<file path="src/rtl/des_keygen.sv">
// des_keygen: DES round counter (cnt 0 = idle, 1..16 = active round) plus
// round-key generator. The subkey is combinational from cnt and the latched key.
// Optional build macro DES_KEYGEN_DECRYPT_EN adds a `decrypt` input that,
// latched at run start, issues subkeys in reverse order (K16 first).
module des_keygen (
    input  logic        clk,
    input  logic        rst_n,
    input  logic        start,
    input  logic [63:0] key,
`ifdef DES_KEYGEN_DECRYPT_EN
    input  logic        decrypt,
`endif
    output logic [4:0]  cnt,
    output logic        cnt_end,
    output logic [47:0] round_key
);

    typedef enum logic {
        IDLE,
        RUN
    } state_e;

    // PC-1: DES key bit numbers (1 = key[63]) feeding C0 then D0
    localparam logic [6:0] PC1_TAB [56] = '{
        7'd57, 7'd49, 7'd41, 7'd33, 7'd25, 7'd17, 7'd9,
        7'd1,  7'd58, 7'd50, 7'd42, 7'd34, 7'd26, 7'd18,
        7'd10, 7'd2,  7'd59, 7'd51, 7'd43, 7'd35, 7'd27,
        7'd19, 7'd11, 7'd3,  7'd60, 7'd52, 7'd44, 7'd36,
        7'd63, 7'd55, 7'd47, 7'd39, 7'd31, 7'd23, 7'd15,
        7'd7,  7'd62, 7'd54, 7'd46, 7'd38, 7'd30, 7'd22,
        7'd14, 7'd6,  7'd61, 7'd53, 7'd45, 7'd37, 7'd29,
        7'd21, 7'd13, 7'd5,  7'd28, 7'd20, 7'd12, 7'd4
    };

    // PC-2: C||D bit numbers (1 = MSB of C) feeding round_key[47] downwards
    localparam logic [5:0] PC2_TAB [48] = '{
        6'd14, 6'd17, 6'd11, 6'd24, 6'd1,  6'd5,
        6'd3,  6'd28, 6'd15, 6'd6,  6'd21, 6'd10,
        6'd23, 6'd19, 6'd12, 6'd4,  6'd26, 6'd8,
        6'd16, 6'd7,  6'd27, 6'd20, 6'd13, 6'd2,
        6'd41, 6'd52, 6'd31, 6'd37, 6'd47, 6'd55,
        6'd30, 6'd40, 6'd51, 6'd45, 6'd33, 6'd48,
        6'd44, 6'd49, 6'd39, 6'd56, 6'd34, 6'd53,
        6'd46, 6'd42, 6'd50, 6'd36, 6'd29, 6'd32
    };

    state_e      state_q, state_d;
    logic [4:0]  cnt_q, cnt_d;
    logic        cnt_end_q, cnt_end_d;
    logic [63:0] key_q, key_d;
`ifdef DES_KEYGEN_DECRYPT_EN
    logic        dec_q, dec_d;
`endif

    logic [4:0]  eff_round;
    logic [4:0]  rot_amt;
    logic [55:0] cd0;
    logic [55:0] c_dbl;
    logic [55:0] d_dbl;
    logic [55:0] cd_r;
    logic [47:0] rk;
    logic        unused_parity;

    // Next-state: start latches key, count 1..16, then back to idle
    always_comb begin
        state_d = state_q;
        cnt_d   = cnt_q;
        key_d   = key_q;
`ifdef DES_KEYGEN_DECRYPT_EN
        dec_d   = dec_q;
`endif
        if (cnt_q > 5'd16) begin
            state_d = IDLE;
            cnt_d   = '0;
        end else begin
            case (state_q)
                IDLE: begin
                    if (start) begin
                        state_d = RUN;
                        cnt_d   = 5'd1;
                        key_d   = key;
`ifdef DES_KEYGEN_DECRYPT_EN
                        dec_d   = decrypt;
`endif
                    end
                end
                RUN: begin
                    if (cnt_q == 5'd16) begin
                        state_d = IDLE;
                        cnt_d   = '0;
                    end else begin
                        cnt_d = cnt_q + 5'd1;
                    end
                end
                default: begin
                    state_d = IDLE;
                    cnt_d   = '0;
                end
            endcase
        end
        cnt_end_d = (cnt_d == 5'd16);
    end

    // State, counter and key latch registers
    always_ff @(posedge clk or negedge rst_n) begin
        if (!rst_n) begin
            state_q   <= IDLE;
            cnt_q     <= '0;
            cnt_end_q <= 1'b0;
            key_q     <= '0;
`ifdef DES_KEYGEN_DECRYPT_EN
            dec_q     <= 1'b0;
`endif
        end else begin
            state_q   <= state_d;
            cnt_q     <= cnt_d;
            cnt_end_q <= cnt_end_d;
            key_q     <= key_d;
`ifdef DES_KEYGEN_DECRYPT_EN
            dec_q     <= dec_d;
`endif
        end
    end

    // Subkey: PC-1, rotate C/D by the cumulative amount for the round, PC-2
    always_comb begin
        cd0 = '0;
        for (int unsigned i = 0; i < 56; i++) begin
            cd0[6'(55 - i)] = key_q[6'(7'd64 - PC1_TAB[6'(i)])];
        end

`ifdef DES_KEYGEN_DECRYPT_EN
        eff_round = dec_q ? (5'd17 - cnt_q) : cnt_q;
`else
        eff_round = cnt_q;
`endif

        case (eff_round)
            5'd1:    rot_amt = 5'd1;
            5'd2:    rot_amt = 5'd2;
            5'd3:    rot_amt = 5'd4;
            5'd4:    rot_amt = 5'd6;
            5'd5:    rot_amt = 5'd8;
            5'd6:    rot_amt = 5'd10;
            5'd7:    rot_amt = 5'd12;
            5'd8:    rot_amt = 5'd14;
            5'd9:    rot_amt = 5'd15;
            5'd10:   rot_amt = 5'd17;
            5'd11:   rot_amt = 5'd19;
            5'd12:   rot_amt = 5'd21;
            5'd13:   rot_amt = 5'd23;
            5'd14:   rot_amt = 5'd25;
            5'd15:   rot_amt = 5'd27;
            5'd16:   rot_amt = 5'd28;
            default: rot_amt = 5'd0;
        endcase

        // Rotate-left via doubled word: upper half of {x,x} << s is rotl(x, s)
        c_dbl = {cd0[55:28], cd0[55:28]} << rot_amt;
        d_dbl = {cd0[27:0],  cd0[27:0]}  << rot_amt;
        cd_r  = {c_dbl[55:28], d_dbl[55:28]};

        rk = '0;
        for (int unsigned i = 0; i < 48; i++) begin
            rk[6'(47 - i)] = cd_r[6'd56 - PC2_TAB[6'(i)]];
        end
    end

    // Parity bits (DES bits 8, 16, ..., 64) never reach the schedule
    always_comb begin
        unused_parity = ^{key_q[56], key_q[48], key_q[40], key_q[32],
                          key_q[24], key_q[16], key_q[8],  key_q[0]};
    end

    // Outputs: registered count, subkey forced to zero outside rounds 1..16
    always_comb begin
        cnt       = cnt_q;
        cnt_end   = cnt_end_q;
        round_key = ((cnt_q == 5'd0) || (cnt_q > 5'd16)) ? '0 : rk;
    end

endmodule

</file>
<file path="config.mk">
export PLATFORM = asap7
export DESIGN_NAME = des_keygen
export DESIGN_NICKNAME = d
export VERILOG_FILES = /design/src/rtl/des_keygen.sv
export SDC_FILE = /design/constraint.sdc
export NUM_CORES = 1
export LEC_CHECK = 0
export ABC_CLOCK_PERIOD_IN_PS = 390
export BUFFER_PORTS_ARGS = -buffer_cell BUFx2_ASAP7_75t_R
export CAP_MARGIN = 20
export CORE_ASPECT_RATIO = 0.8
export CORE_UTILIZATION = 62
export CORNER = BC
export DETAILED_ROUTE_END_ITERATION = 10
export PLACE_DENSITY = 0.91
export SYNTH_ARGS = -nofsm -noshare
export SYNTH_HDL_FRONTEND = slang
export SYNTH_SLANG_ARGS = --single-unit
</file>
<file path="constraint.sdc">
# times in ps, capacitances in fF
create_clock -name clk -period 390 [get_ports clk]
set_input_delay 19.5 -clock clk [delete_from_list [all_inputs] [get_ports clk]]
set_output_delay 19.5 -clock clk [all_outputs]
set_load 1 [all_outputs]
</file>
=== After elaboration in Yosys (flattened, before gate mapping) ===
Memories as Yosys holds them, arrays and structs flattened.
Index checks and enable logic that the tools add are counted.

* $lt $le $gt $ge: 1
* Bitwise gates (word level): 2
* Reductions and logical operators: 3
* Add/sub/neg operators: 1
* Mux-type cells: 9
* Shift operators: 2
* Eq/ne operators: 2

{| class="wikitable"
|+ Operators by type and width
! operator !! count
|-
| $shl A56 B5 Y56 || 2
|-
| $mux W48 || 1
|-
| $mux W5 || 3
|-
| $eq A5 B5 Y1 const B || 2
|-
| $pmux W5 S2 || 1
|-
| $add A5 B1 Y5 const B || 1
|-
| $gt A5 B5 Y1 const B || 1
|-
| $logic_not A5 Y1 || 1
|-
| $mux W1 || 3
|-
| $reduce_and A3 Y1 || 1
|-
| $not A1 Y1 || 2
|-
| $pmux W1 S2 || 1
|-
| $logic_or A1 B1 Y1 || 1
|}

* Input port bits: 67
* Memories kept: 1
* Memory bits (read-only): 160
* Word-level logic and storage cells: 25
* Bits in registers: 71

{| class="wikitable"
|+ Memory list
! name !! depth !! width !! rd ports !! clocked after Yosys merged registers in !! wr ports !! RTL line !! source
|-
| (no name shown) || 32 || 5 || 1 || 0 || 0 || 138 || <nowiki>case (eff_round)</nowiki>
|}

=== Longest topological paths before layout ===
Gate-level depths: netlist of the first run.

* Depth after elaboration: 5
* Depth in mapped cells: 11
* Depth with buffers taken out: 7

=== Least setup slack after synthesis of the first run ===
Ideal clock, no wire load.

* Path kind: register -> output
* Start: register cnt_q[2], in the netlist cnt[2]
* End: output port round_key[36]
* Path buffers: 3
* Stages on the path, launching flop included: 11
* Data arrival time: 252.9 ps
* Slack: 117.6 ps
* Data required time: 370.5 ps
* Path through: DFFASRHQNx1 BUFx6f AND2x4 OR4x1 BUFx6f BUFx6f AND4x1 OR4x1 AO22x1 NOR2x1 AO221x2

* Longest elaborated chain between the ends: 3
* Elaborated cells between the ends (all ways): 6
* Classes of those cells: order compare (1); shift (1); mux (1); reduce/logical (2); memory (1)

{| class="wikitable"
|+ Ends and longest elaborated chain
! element !! RTL line !! source
|-
| start, declared || 48 || <nowiki>logic [4:0] cnt_q, cnt_d;</nowiki>
|-
| start signal, assigned || 116 || <nowiki>cnt_q <= cnt_d;</nowiki>
|-
| $mem_v2 Z32 W5, or another cell as far along || n/a ||
|-
| $shl A56 B5 Y56 / $logic_or A1 B1 Y1 (equally long branches) || 159, 179 ||
|-
| $mux W48 (*) || 179 || <nowiki>round_key = ((cnt_q == 5'd0) || (cnt_q > 5'd16)) ? '0 : rk;</nowiki>
|-
| end, declared || 15 || <nowiki>output logic [47:0] round_key</nowiki>
|}

Every way passes the cells marked *; elsewhere a longest branch is shown, timed or not.

=== Worst setup path in the final report of the first run ===
* Start: register cnt_q[2], in the netlist cnt[2]
* End: output port round_key[25]

Same word-level chain as after synthesis.

==> out/qor_table.md, run 1 <==
| Result | Value | Unit |
| --- | --- | --- |
| Status | completed | - |
| Routability congestion estimate from global placement | 0.6515 | - |
| Worst path arrival time | 365 | ps |
| Path class of the lowest-slack min-delay path | in -> reg | - |
| Highest achievable clock rate | 2.601 | GHz |
| Hold violation count in the final report | 0 | - |
| NumNets Final | 1151 | - |
| Synth cell types | 44 | - |
| Post-route clock skew | 2.922 | ps |
| Global-route wire length before repair | 4.674 | mm |
| Worst slew pin tran | 215.7 | ps |
| Number of warnings printed during yosys synthesis | 1 | - |
| Number of antenna cells inserted | 0 | - |
| Latest clock arrival within the worst-skew pair | 47 | ps |
| Number of global-route vias before repair | 8985 | - |
| Critical hold path startpoint | start | - |
| Final critical delay including setup and external delays | 384.5 | ps |
| Final TNS setup | 0 | ps |
| DP Worst Slack | 48.46 | ps |
| Pin count of the biggest net entering global routing | 63 | - |
| Worst setup path start | cnt[2]$_DFF_PN0_ | - |
| Residual overflow from global routing | 0 | - |
| Final period util | 0.9858 | - |
| Height of the chip | 13.78 | µm |
| Core box area | 170.5 | µm² |
| Post-synthesis cell area | 107.6 | µm² |
| M3 Wirelength | 1.374 | mm |
| Sinks on the clock net | 62 | - |
| Vias per Instance | 9.158 | - |
| Routed length per instance | 2.626 | µm |
| Number of iterations in the first detailed-routing pass | 5 | - |
| Slew Limit Headroom | 0.3259 | - |
| Biggest fanout along the worst timing path | 26 | - |
| Routed length on M2 | 920 | µm |
| HPWL Detailed | 2.079 | mm |
| Final antenna-violating net count | 0 | - |
| Number of vias in the routed layout | 10.75k | - |
| Seq cells post-synth | 62 | - |
| Smallest setup slack after layout | 5.545 | ps |
| Max Buffers Root-to-Sink | 2 | - |
| Data required, critical path | 371 | ps |
| Clock tree from TritonCTS | done | - |
| Post-detailed-routing wire length | 3.083 | mm |
| Initial core utilization | 0.6309 | - |
| Clock root cell | BUFx4_ASAP7_75t_R | - |
| Input/output buffers | 112 | - |
| Slack of the worst reg-to-reg path | 113 | ps |
| Worst setup path category | reg -> out | - |
| Post-synthesis sequential area ratio | 0.2185 | - |
| Worst hold slack after final layout | 4.859 | ps |
| Clock-pin slew on the worst setup and hold paths | 16 | ps |
| I/O pin cnt | 121 | - |
| Number of remaining DRC errors | 0 | - |
| Ratio of cells with drive above 1 in the final layout | 0.4265 | - |
| Area of the die | 230.5 | µm² |
| Critical path endpoint category | output port | - |
| Post-synthesis to final-layout area growth | 16.72 | % |
| Sum of M4 wire segment lengths after detailed routing | 700 | µm |
| Number of levels in the clock H-tree | 3 | - |
| Setup-violating endpoint count in the final report | 0 | - |
| Width of the die | 16.73 | µm |
| Avg Cell Area, Syn | 0.1232 | µm² |
| Number of violations reported at the end of detailed-routing iteration 0 | 550 | - |
| Site row count | 43 | - |
| Number of max-capacitance violations reported | 0 | - |
| Launching point of the worst reg2reg path | cnt[1]$_DFF_PN0_ | - |
| Standard cell with the maximum stage delay on the critical path | DFFASRHQNx1_ASAP7_75t_R | - |
| Startpoint type of the worst setup path | flop | - |
| Gate count after technology mapping | 873 | - |
| RSZ-0062 raised after global routing | yes | - |
| Clock buffer count from CTS | 9 | - |
| Final slew viol count | 0 | - |
| Crit path largest cell delay | 55 | ps |
| CP cell instances | BUFx3 -> AND3x1 -> AO211x2 -> BUFx6f -> OA211x2 -> OR4x1 -> AO22x1 -> AOI221x1 -> AO32x1 -> BUFx2 | - |
| Total global-route track usage | 0.1546 | - |
==> flip-flops by register name (all words and copies together) (netlist names) <==
| signal | count |
|---|---|
| cnt | 4 |
| cnt_end | 1 |
| key_q | 56 |
| state_q | 1 |
==> critical path, delay by kind of cell (launching register included) <==
kind / cells / cell delay (ps)
simple gates: 2 / 51
compound gates: 5 / 131
flops: 1 / 55
buf+inv: 3 / 67
==> metrics by stage <==
| step | area, µm² | std cells | utilization |
|---|---|---|---|
| global placement | 115.1 | 1047 | 0.6748 |
| finish | 125.6 | 1174 | 0.7364 |
| CTS | 124.2 | 1160 | 0.7281 |
| global route | 125.6 | 1174 | 0.7364 |
| detailed placement | 115.1 | 1047 | 0.6748 |
| floorplan | 110.3 | 934 | - |
==> placed cells by master, fill, tap and decap left out, types with 3 or more instances in the layout <==
cell and count:
AND2x2_ASAP7_75t_R 45, AND3x1_ASAP7_75t_R 20, AND4x1_ASAP7_75t_R 121, AO211x2_ASAP7_75t_R 7, AO21x1_ASAP7_75t_R 63, AO221x1_ASAP7_75t_R 8
AO22x1_ASAP7_75t_R 47, AO22x2_ASAP7_75t_R 10, AO32x1_ASAP7_75t_R 13, AO33x2_ASAP7_75t_R 10, AOI211x1_ASAP7_75t_R 8, AOI221x1_ASAP7_75t_R 14
AOI22x1_ASAP7_75t_R 20, BUFx12_ASAP7_75t_R 3, BUFx2_ASAP7_75t_R 208, BUFx3_ASAP7_75t_R 24, BUFx4_ASAP7_75t_R 9, BUFx6f_ASAP7_75t_R 18
DFFASRHQNx1_ASAP7_75t_R 62, INVx1_ASAP7_75t_R 24, INVx3_ASAP7_75t_R 4, NAND2x1_ASAP7_75t_R 43, NOR2x1_ASAP7_75t_R 49, NOR3x1_ASAP7_75t_R 3
OA211x2_ASAP7_75t_R 62, OA21x2_ASAP7_75t_R 25, OA22x2_ASAP7_75t_R 3, OA33x2_ASAP7_75t_R 4, OAI21x1_ASAP7_75t_R 4, OR2x2_ASAP7_75t_R 13
OR3x1_ASAP7_75t_R 19, OR4x1_ASAP7_75t_R 41, OR4x2_ASAP7_75t_R 6, TIEHIx1_ASAP7_75t_R 62
==> worst paths after layout <==
check | end | cells past startpoint
worst max-delay path | round_key[25] | 10
worst min-delay path | cnt_end$_DFF_PN0_ | 4
worst max register to register | key_q[62]$_DFFE_PN0P_ | 7
worst min register to register | key_q[4]$_DFFE_PN0P_ | 2
max in group asynchronous | key_q[23]$_DFFE_PN0P_ | 1
min in group asynchronous | key_q[4]$_DFFE_PN0P_ | 1
==> logic make-up (layout without fill, tap and decap cells) <==
group,after synthesis,in the layout,synth area share
DFF,62,62,0.2185
buffers and inverters,137,291,0.09459
xor gates and xnor gates,3,3,0.004472
other,1,62,0.0004066
AOI/OAI and AO/OA,307,307,0.3603
and+or+nand+nor,363,363,0.3217
==> layout make-up <==
type,count,area [µm²]
Clock buffer,13,1.691
Clock inverter,2,0.1458
Fill cell,796,44.95
Inverter,27,1.254
Multi-Input combinational cell,673,73.95
Sequential cell,62,23.50
Tap cell,86,2.508
Tie cell,62,2.712
Timing Repair Buffer,249,19.81
==> layer usage <==
| layer | GRT usage | vias to the layer above | part of all wire |
|---|---|---|---|
| M3 | 0.2763 | 1389 | 0.45 |
| M5 | 0.02833 | 4 | 0.028 |
| M6 | 0 | 0 | 0.00065 |
| M4 | 0.08613 | 123 | 0.23 |
| M1 | - | 3815 | - |
| M7 | 0 | - | 0 |
| M2 | 0.3715 | 5421 | 0.30 |
==> repair_timing <==
action | CTS | global route
setup buffers | 3 | 14
endpoints found under the setup margin | 6 | 48
gates resized for setup | 0 | 5
endpoints found under the hold margin | 56 | 0
hold buffers | 95 | 0
pin swaps | 0 | 3
==> synth_stat cells, drive strengths merged <==
master,number,area [µm²]
AOI21,2,0.2333
INV,27,1.254
AO21,63,5.511
NAND2,44,3.907
AO32,15,1.779
OR4,47,4.797
OA21,25,2.552
AOI22,20,2.916
DFFASRHQN,62,23.50
AND3,20,1.750
XNOR2,2,0.3208
TIEHI,1,0.04374
AO221,9,1.327
NAND3,1,0.1604
OA22,3,0.4374
OR2,13,1.137
AND4,121,12.35
AO22,57,7.625
AO33,10,1.458
OR3,19,1.662
OAI21,4,0.4666
OA222,1,0.1750
XOR2,1,0.1604
AO211,7,1.633
AND2,46,4.082
OA33,4,0.5832
NOR3,3,0.4811
AO222,2,0.3499
OA211,62,7.232
AOI211,8,1.400
AOI221,14,2.858
NOR2,49,4.287
OA221,1,0.2333
BUF,110,8.923
Power of run 1 is left out: the tool's default activity adds up to more than one toggle a clock period on the data nets, which glitch-free logic cannot reach.
==> run 2, diff against run 1 <==
--- a/config.mk
+++ b/config.mk
@@ -8,11 +8,13 @@
 export ABC_CLOCK_PERIOD_IN_PS = 390
 export BUFFER_PORTS_ARGS = -buffer_cell BUFx2_ASAP7_75t_R
 export CAP_MARGIN = 20
+export CELL_PAD_IN_SITES_DETAIL_PLACEMENT = 1
+export CELL_PAD_IN_SITES_GLOBAL_PLACEMENT = 2
 export CORE_ASPECT_RATIO = 0.8
-export CORE_UTILIZATION = 62
+export CORE_UTILIZATION = 41
 export CORNER = BC
 export DETAILED_ROUTE_END_ITERATION = 10
-export PLACE_DENSITY = 0.91
+export PLACE_DENSITY = 0.93
 export SYNTH_ARGS = -nofsm -noshare
 export SYNTH_HDL_FRONTEND = slang
 export SYNTH_SLANG_ARGS = --single-unit
==> out/qor_table.md, run 2 (synthesis gave the netlist of run 1 again) <==
| Result | Value | Unit |
| --- | --- | --- |
| HPWL Detailed | 2.451 | mm |
| Worst setup path category | reg -> out | - |
| Worst slew pin tran | 242.9 | ps |
| Standard cell with the maximum stage delay on the critical path | DFFASRHQNx1_ASAP7_75t_R | - |
| Worst setup path start | cnt[0]$_DFF_PN0_ | - |
| Number of remaining DRC errors | 0 | - |
| Pin count of the biggest net entering global routing | 63 | - |
| Crit path largest cell delay | 63 | ps |
| Max Buffers Root-to-Sink | 2 | - |
| Total instance count after detailed placement | 1073 | - |
| Worst hold slack after final layout | 5.483 | ps |
| CP cell instances | BUFx3 -> AO211x2 -> BUFx3 -> AND4x1 -> OR4x1 -> AO22x1 -> AOI221x1 -> AO32x1 -> BUFx2 | - |
| Area of the die | 331.6 | µm² |
| M3 Wirelength | 1.535 | mm |
| Final slew viol count | 0 | - |
| Input/output buffers | 112 | - |
| Routability congestion estimate from global placement | 0.6217 | - |
| Total global-route track usage | 0.1265 | - |
| Worst Hold End | cnt_end$_DFF_PN0_ | - |
| Worst R2R End | key_q[34]$_DFFE_PN0P_ | - |
| Global-route wire length before repair | 5.327 | mm |
| Commonest cells after routing, fill and taps aside | BUFx2_ASAP7_75t_R, AND4x1_ASAP7_75t_R, AO21x1_ASAP7_75t_R | - |
| Residual overflow from global routing | 0 | - |
| Flip-flop count of the largest register after layout | 56 | - |
| Critical Path Most Common Cell | BUFx3_ASAP7_75t_R | - |
| Number of violations reported at the end of detailed-routing iteration 0 | 391 | - |
| Number of vias in the routed layout | 10.68k | - |
| Sum of M4 wire segment lengths after detailed routing | 520 | µm |
| Launching point of the worst reg2reg path | cnt[0]$_DFF_PN0_ | - |
| Ratio of cells with drive above 1 in the final layout | 0.4240 | - |
| Largest register by flop count | key_q | - |
| Vias per Instance | 8.914 | - |
| RSZ-0062 raised after global routing | no | - |
| Levels on crit path | 9 | - |
| Reg2reg path depth | 6 | - |
| NumNets Final | 1154 | - |
| Latest clock arrival within the worst-skew pair | 47 | ps |
| Site row count | 53 | - |
| Clock root cell | BUFx4_ASAP7_75t_R | - |
| Number of antenna cells inserted | 0 | - |
| Sinks on the clock net | 62 | - |
| Final antenna-violating net count | 0 | - |
| DP Worst Slack | 39.90 | ps |
| Number of levels in the clock H-tree | 3 | - |
| Hold violation count in the final report | 0 | - |
| Critical path endpoint category | output port | - |
| Final TNS setup | 0 | ps |
| Critical hold path startpoint | start | - |
| Setup-violating endpoint count in the final report | 0 | - |
| Slew Limit Headroom | 0.2408 | - |
| Cell Count, Final, Fillers Out | 1198 | - |
| Number of global-route vias before repair | 9289 | - |
| Core box area | 258.1 | µm² |
| Number of max-capacitance violations reported | 0 | - |
| Buf+Inv Stages, Crit Path | 3 | - |
| Initial core utilization | 0.4168 | - |
| Post-route clock skew | 2.804 | ps |
| Post-synthesis to final-layout area growth | 17.27 | % |
| Number of iterations in the first detailed-routing pass | 4 | - |
| Final period util | 0.9769 | - |
| Hold-critical path depth | 4 | - |
| Clock-pin slew on the worst setup and hold paths | 16 | ps |
| Routed length per instance | 2.952 | µm |
| Worst path arrival time | 361 | ps |
| Post-detailed-routing wire length | 3.536 | mm |
| Startpoint type of the worst setup path | flop | - |
| Status | completed | - |
| Highest achievable clock rate | 2.625 | GHz |
| Clock tree from TritonCTS | done | - |
| Smallest setup slack after layout | 9.013 | ps |
| I/O pin cnt | 121 | - |
| Clock buffer count from CTS | 9 | - |
| Height of the chip | 16.49 | µm |
| Crit path max-delay family | compound AO/OA/AOI/OAI gates | - |
| Path class of the lowest-slack min-delay path | in -> reg | - |
| Biggest fanout along the worst timing path | 26 | - |
| Routed length on M2 | 1.421 | mm |
| Leading cell type in the layout, fill and taps excluded | BUFx2_ASAP7_75t_R | - |
| Final critical delay including setup and external delays | 381.0 | ps |
| Data required, critical path | 371 | ps |
| Slack of the worst reg-to-reg path | 121 | ps |
| Width of the die | 20.11 | µm |
[run 2: changes by cell type in the layout (fill, tap and decap cells not counted), sizes merged]
cell / delta
BUF: +3
OR4: +1
[run 2: worst max path at each step]
stage,endpoint,slack (ps)
3_5_place_dp,round_key[15],40
2_1_floorplan,round_key[36],118
3_3_place_gp,round_key[15],43
4_1_cts,round_key[15],6
5_1_grt,round_key[10],0.2
6_report,round_key[15],9
[run 2: metal layers]
| metal | vias up | global-route usage | share of wire |
|---|---|---|---|
| M7 | - | 0 | 0 |
| M6 | 0 | 0 | 0 |
| M5 | 0 | 0.01977 | 0.016 |
| M4 | 55 | 0.04145 | 0.15 |
| M3 | 970 | 0.2246 | 0.43 |
| M2 | 5829 | 0.3324 | 0.40 |
| M1 | 3825 | - | - |
[run 2: stage by stage]
stage | utilization | area [µm²]
2_1_floorplan | - | 110.3
5_1_grt | 0.4888 | 126.2
3_5_place_dp | 0.4499 | 116.1
6_report | 0.4888 | 126.2
4_1_cts | 0.4852 | 125.2
3_3_place_gp | 0.4499 | 116.1
[run 2: what timing repair did]
action	in CTS	in global routing
endpoints found under the hold margin	56	0
pin swaps	0	2
hold buffers	95	0
setup buffers	4	9
gates resized for setup	0	2
cloned	0	1
endpoints found under the setup margin	39	37
[run 2: layout make-up]
cell class / instances / area, µm²
Tie cell: 62 / 2.712
Clock inverter: 2 / 0.1604
Fill cell: 1842 / 131.9
Multi-Input combinational cell: 674 / 73.99
Inverter: 27 / 1.254
Tap cell: 106 / 3.091
Sequential cell: 62 / 23.50
Timing Repair Buffer: 251 / 19.84
Clock buffer: 14 / 1.604
[run 2: worst register-to-register path, stage delays in order (launching register included)]
cell	delay, ps
DFFASRHQNx1_ASAP7_75t_R	62
BUFx3_ASAP7_75t_R	28
AND3x1_ASAP7_75t_R	39
OA21x2_ASAP7_75t_R	53
BUFx6f_ASAP7_75t_R	44
NOR2x1_ASAP7_75t_R	23
AO21x1_ASAP7_75t_R	17
Power of run 2 is left out for the same reason.
==> run 3, diff against run 2 <==
==> config.mk (replaced) <==
export PLATFORM = asap7
export DESIGN_NAME = des_keygen
export DESIGN_NICKNAME = d
export VERILOG_FILES = /design/src/rtl/des_keygen.sv
export SDC_FILE = /design/constraint.sdc
export NUM_CORES = 1
export LEC_CHECK = 0
export ABC_CLOCK_PERIOD_IN_PS = 380
export BUFFER_PORTS_ARGS = -buffer_cell BUFx2_ASAP7_75t_R
export CAP_MARGIN = 20
export CELL_PAD_IN_SITES_DETAIL_PLACEMENT = 1
export CELL_PAD_IN_SITES_GLOBAL_PLACEMENT = 2
export CORE_ASPECT_RATIO = 0.8
export CORE_UTILIZATION = 38
export CORNER = BC
export DETAILED_ROUTE_END_ITERATION = 10
export PLACE_DENSITY = 0.87
export SYNTH_ARGS = -nofsm -noshare
export SYNTH_HDL_FRONTEND = slang
export SYNTH_SLANG_ARGS = --single-unit
==> constraint.sdc (replaced) <==
# times in ps, capacitances in fF
create_clock -name clk -period 380 [get_ports clk]
set_input_delay 19 -clock clk [delete_from_list [all_inputs] [get_ports clk]]
set_output_delay 19 -clock clk [all_outputs]
set_load 1 [all_outputs]
==> out/qor_table.md, run 3 (synthesis gave the netlist of run 1 again) <==
| Result | Value | Unit |
| --- | --- | --- |
| Status | completed | - |
| Final antenna-violating net count | 0 | - |
| Vias per Instance | 8.948 | - |
| NumNets Final | 1167 | - |
| Latest clock arrival within the worst-skew pair | 48 | ps |
| I/O pin cnt | 121 | - |
| Pin count of the biggest net entering global routing | 63 | - |
| Post-route clock skew | 3.397 | ps |
| Number of levels in the clock H-tree | 3 | - |
| Smallest setup slack after layout | 8.704 | ps |
| Width of the die | 20.81 | µm |
| Path class of the lowest-slack min-delay path | in -> reg | - |
| Routed length per instance | 3.055 | µm |
| Worst slew pin tran | 226.0 | ps |
| Sum of M4 wire segment lengths after detailed routing | 500 | µm |
| Clock tree from TritonCTS | done | - |
| Top metal layer carrying routed signals | M6 | - |
| Standard cell with the maximum stage delay on the critical path | DFFASRHQNx1_ASAP7_75t_R | - |
| Worst setup path category | reg -> out | - |
| Slew Limit Headroom | 0.2938 | - |
| Clock buffer count from CTS | 9 | - |
| HPWL Detailed | 2.531 | mm |
| Number of remaining DRC errors | 0 | - |
| Core Util, Final | 0.4600 | - |
| Post-detailed-routing wire length | 3.712 | mm |
| Global-route wire length before repair | 5.346 | mm |
| Input/output buffers | 112 | - |
| Number of violations reported at the end of detailed-routing iteration 0 | 539 | - |
| Total instance count after detailed placement | 1077 | - |
| Total global-route track usage | 0.1193 | - |
| Leading cell type in the layout, fill and taps excluded | BUFx2_ASAP7_75t_R | - |
| Number of antenna cells inserted | 0 | - |
| Setup-violating endpoint count in the final report | 0 | - |
| Clock root cell | BUFx4_ASAP7_75t_R | - |
| CP cell instances | BUFx3 -> NAND2x2 -> AO211x2 -> BUFx6f -> AND4x1 -> OR4x1 -> AO22x1 -> AOI221x1 -> AO22x2 -> BUFx2 | - |
| Crit path largest cell delay | 53 | ps |
| Number of vias in the routed layout | 10.87k | - |
| Cell Count, Final, Fillers Out | 1215 | - |
| Worst path arrival time | 352 | ps |
| Residual overflow from global routing | 0 | - |
| Max Buffers Root-to-Sink | 2 | - |
| Final slew viol count | 0 | - |
| Clock-pin slew on the worst setup and hold paths | 15 | ps |
| Startpoint type of the worst setup path | flop | - |
| Flip-flop count of the largest register after layout | 56 | - |
| Number of max-capacitance violations reported | 0 | - |
| Height of the chip | 17.05 | µm |
| Site row count | 55 | - |
| Data required, critical path | 361 | ps |
| Routability congestion estimate from global placement | 0.6042 | - |
| Routed length on M2 | 1.478 | mm |
| Number of global-route vias before repair | 9431 | - |
| Core box area | 278.3 | µm² |
| Critical path endpoint category | output port | - |
| Ratio of cells with drive above 1 in the final layout | 0.4362 | - |
| Commonest cells after routing, fill and taps aside | BUFx2_ASAP7_75t_R, AND4x1_ASAP7_75t_R, AO21x1_ASAP7_75t_R | - |
| Biggest fanout along the worst timing path | 38 | - |
| Final period util | 0.9771 | - |
| Initial core utilization | 0.3866 | - |
| Hold violation count in the final report | 0 | - |
| Largest register by flop count | key_q | - |
| M3 Wirelength | 1.667 | mm |
| Filler Cell Count | 1927 | - |
| Area used by multi-input combinational logic | 74.43 | µm² |
| Sequential standard cell area | 23.50 | µm² |
| Post-synthesis to final-layout area growth | 18.99 | % |
| Highest achievable clock rate | 2.693 | GHz |
| Sinks on the clock net | 62 | - |
| Area of the die | 354.8 | µm² |
| Number of iterations in the first detailed-routing pass | 5 | - |
| Final critical delay including setup and external delays | 371.3 | ps |
| DP Worst Slack | 37.62 | ps |
-- run 3: cell count changes in the layout (fill, tap and decap cells not counted), sizes merged --
cell / previous run / this run
AO211: 7 / 9
BUF: 265 / 276
INV: 29 / 30
OR4: 48 / 47
-- run 3: layout make-up --
cell class                 count  area share
multi-input combinational    675      0.5814
sequential                    62      0.1836
timing repair buffer         262      0.1638
tap                          110     0.02506
tie                           62     0.02118
clock buffer                  14     0.01333
inverter                      27     0.01002
clock inverter                 2    0.001139
timing repair inverter         1   0.0004556
-- run 3: worst paths after layout --
check                      cells past startpoint                 start               endpoint  slack, ps
setup / recovery                              10      cnt[1]$_DFF_PN0_          round_key[21]          9
hold / removal                                 4                 start      cnt_end$_DFF_PN0_          6
max in group asynchronous                      1                 rst_n  key_q[26]$_DFFE_PN0P_        322
hold reg to reg                                2  key_q[4]$_DFFE_PN0P_   key_q[4]$_DFFE_PN0P_         55
setup reg to reg                               7      cnt[3]$_DFF_PN0_  key_q[31]$_DFFE_PN0P_        113
min in group asynchronous                      1                 rst_n      state_q$_DFF_PN0_          8
-- run 3: per-layer routing --
layer / global-route usage / up-vias
M2: 0.3025 / 6057
M6: 0.002629 / 0
M1: - / 3854
M3: 0.2171 / 891
M5: 0.01745 / 2
M4: 0.04386 / 68
M7: 0 / -
-- run 3: what timing repair did --
action | CTS | global route
setup endpoints to repair | 47 | 48
pin swaps | 0 | 9
endpoints found under the hold margin | 56 | 0
hold buffers | 95 | 0
cloned | 0 | 4
resized for setup | 0 | 19
setup buffers | 8 | 15
-- run 3: critical path, delay by kind of cell, from the launching register on --
kind                   cells  cell delay, ps
buffers and inverters      3              60
DFF                        1              53
AOI/OAI and AO/OA          4             105
and+or+nand+nor            3              70
-- run 3: per-stage QoR --
step / instance area [µm²] / setup TNS, ps / hold slack (ps)
2_1_floorplan: 110.3 / 0 / 2.097
3_3_place_gp: 116.1 / 0 / 33.76
3_5_place_dp: 116.1 / 0 / 33.97
4_1_cts: 125.6 / 0 / 4.132
5_1_grt: 128.0 / -0.2061 / 2.516
6_report: 128.0 / 0 / 5.538
Power of run 3 is left out for the same reason.
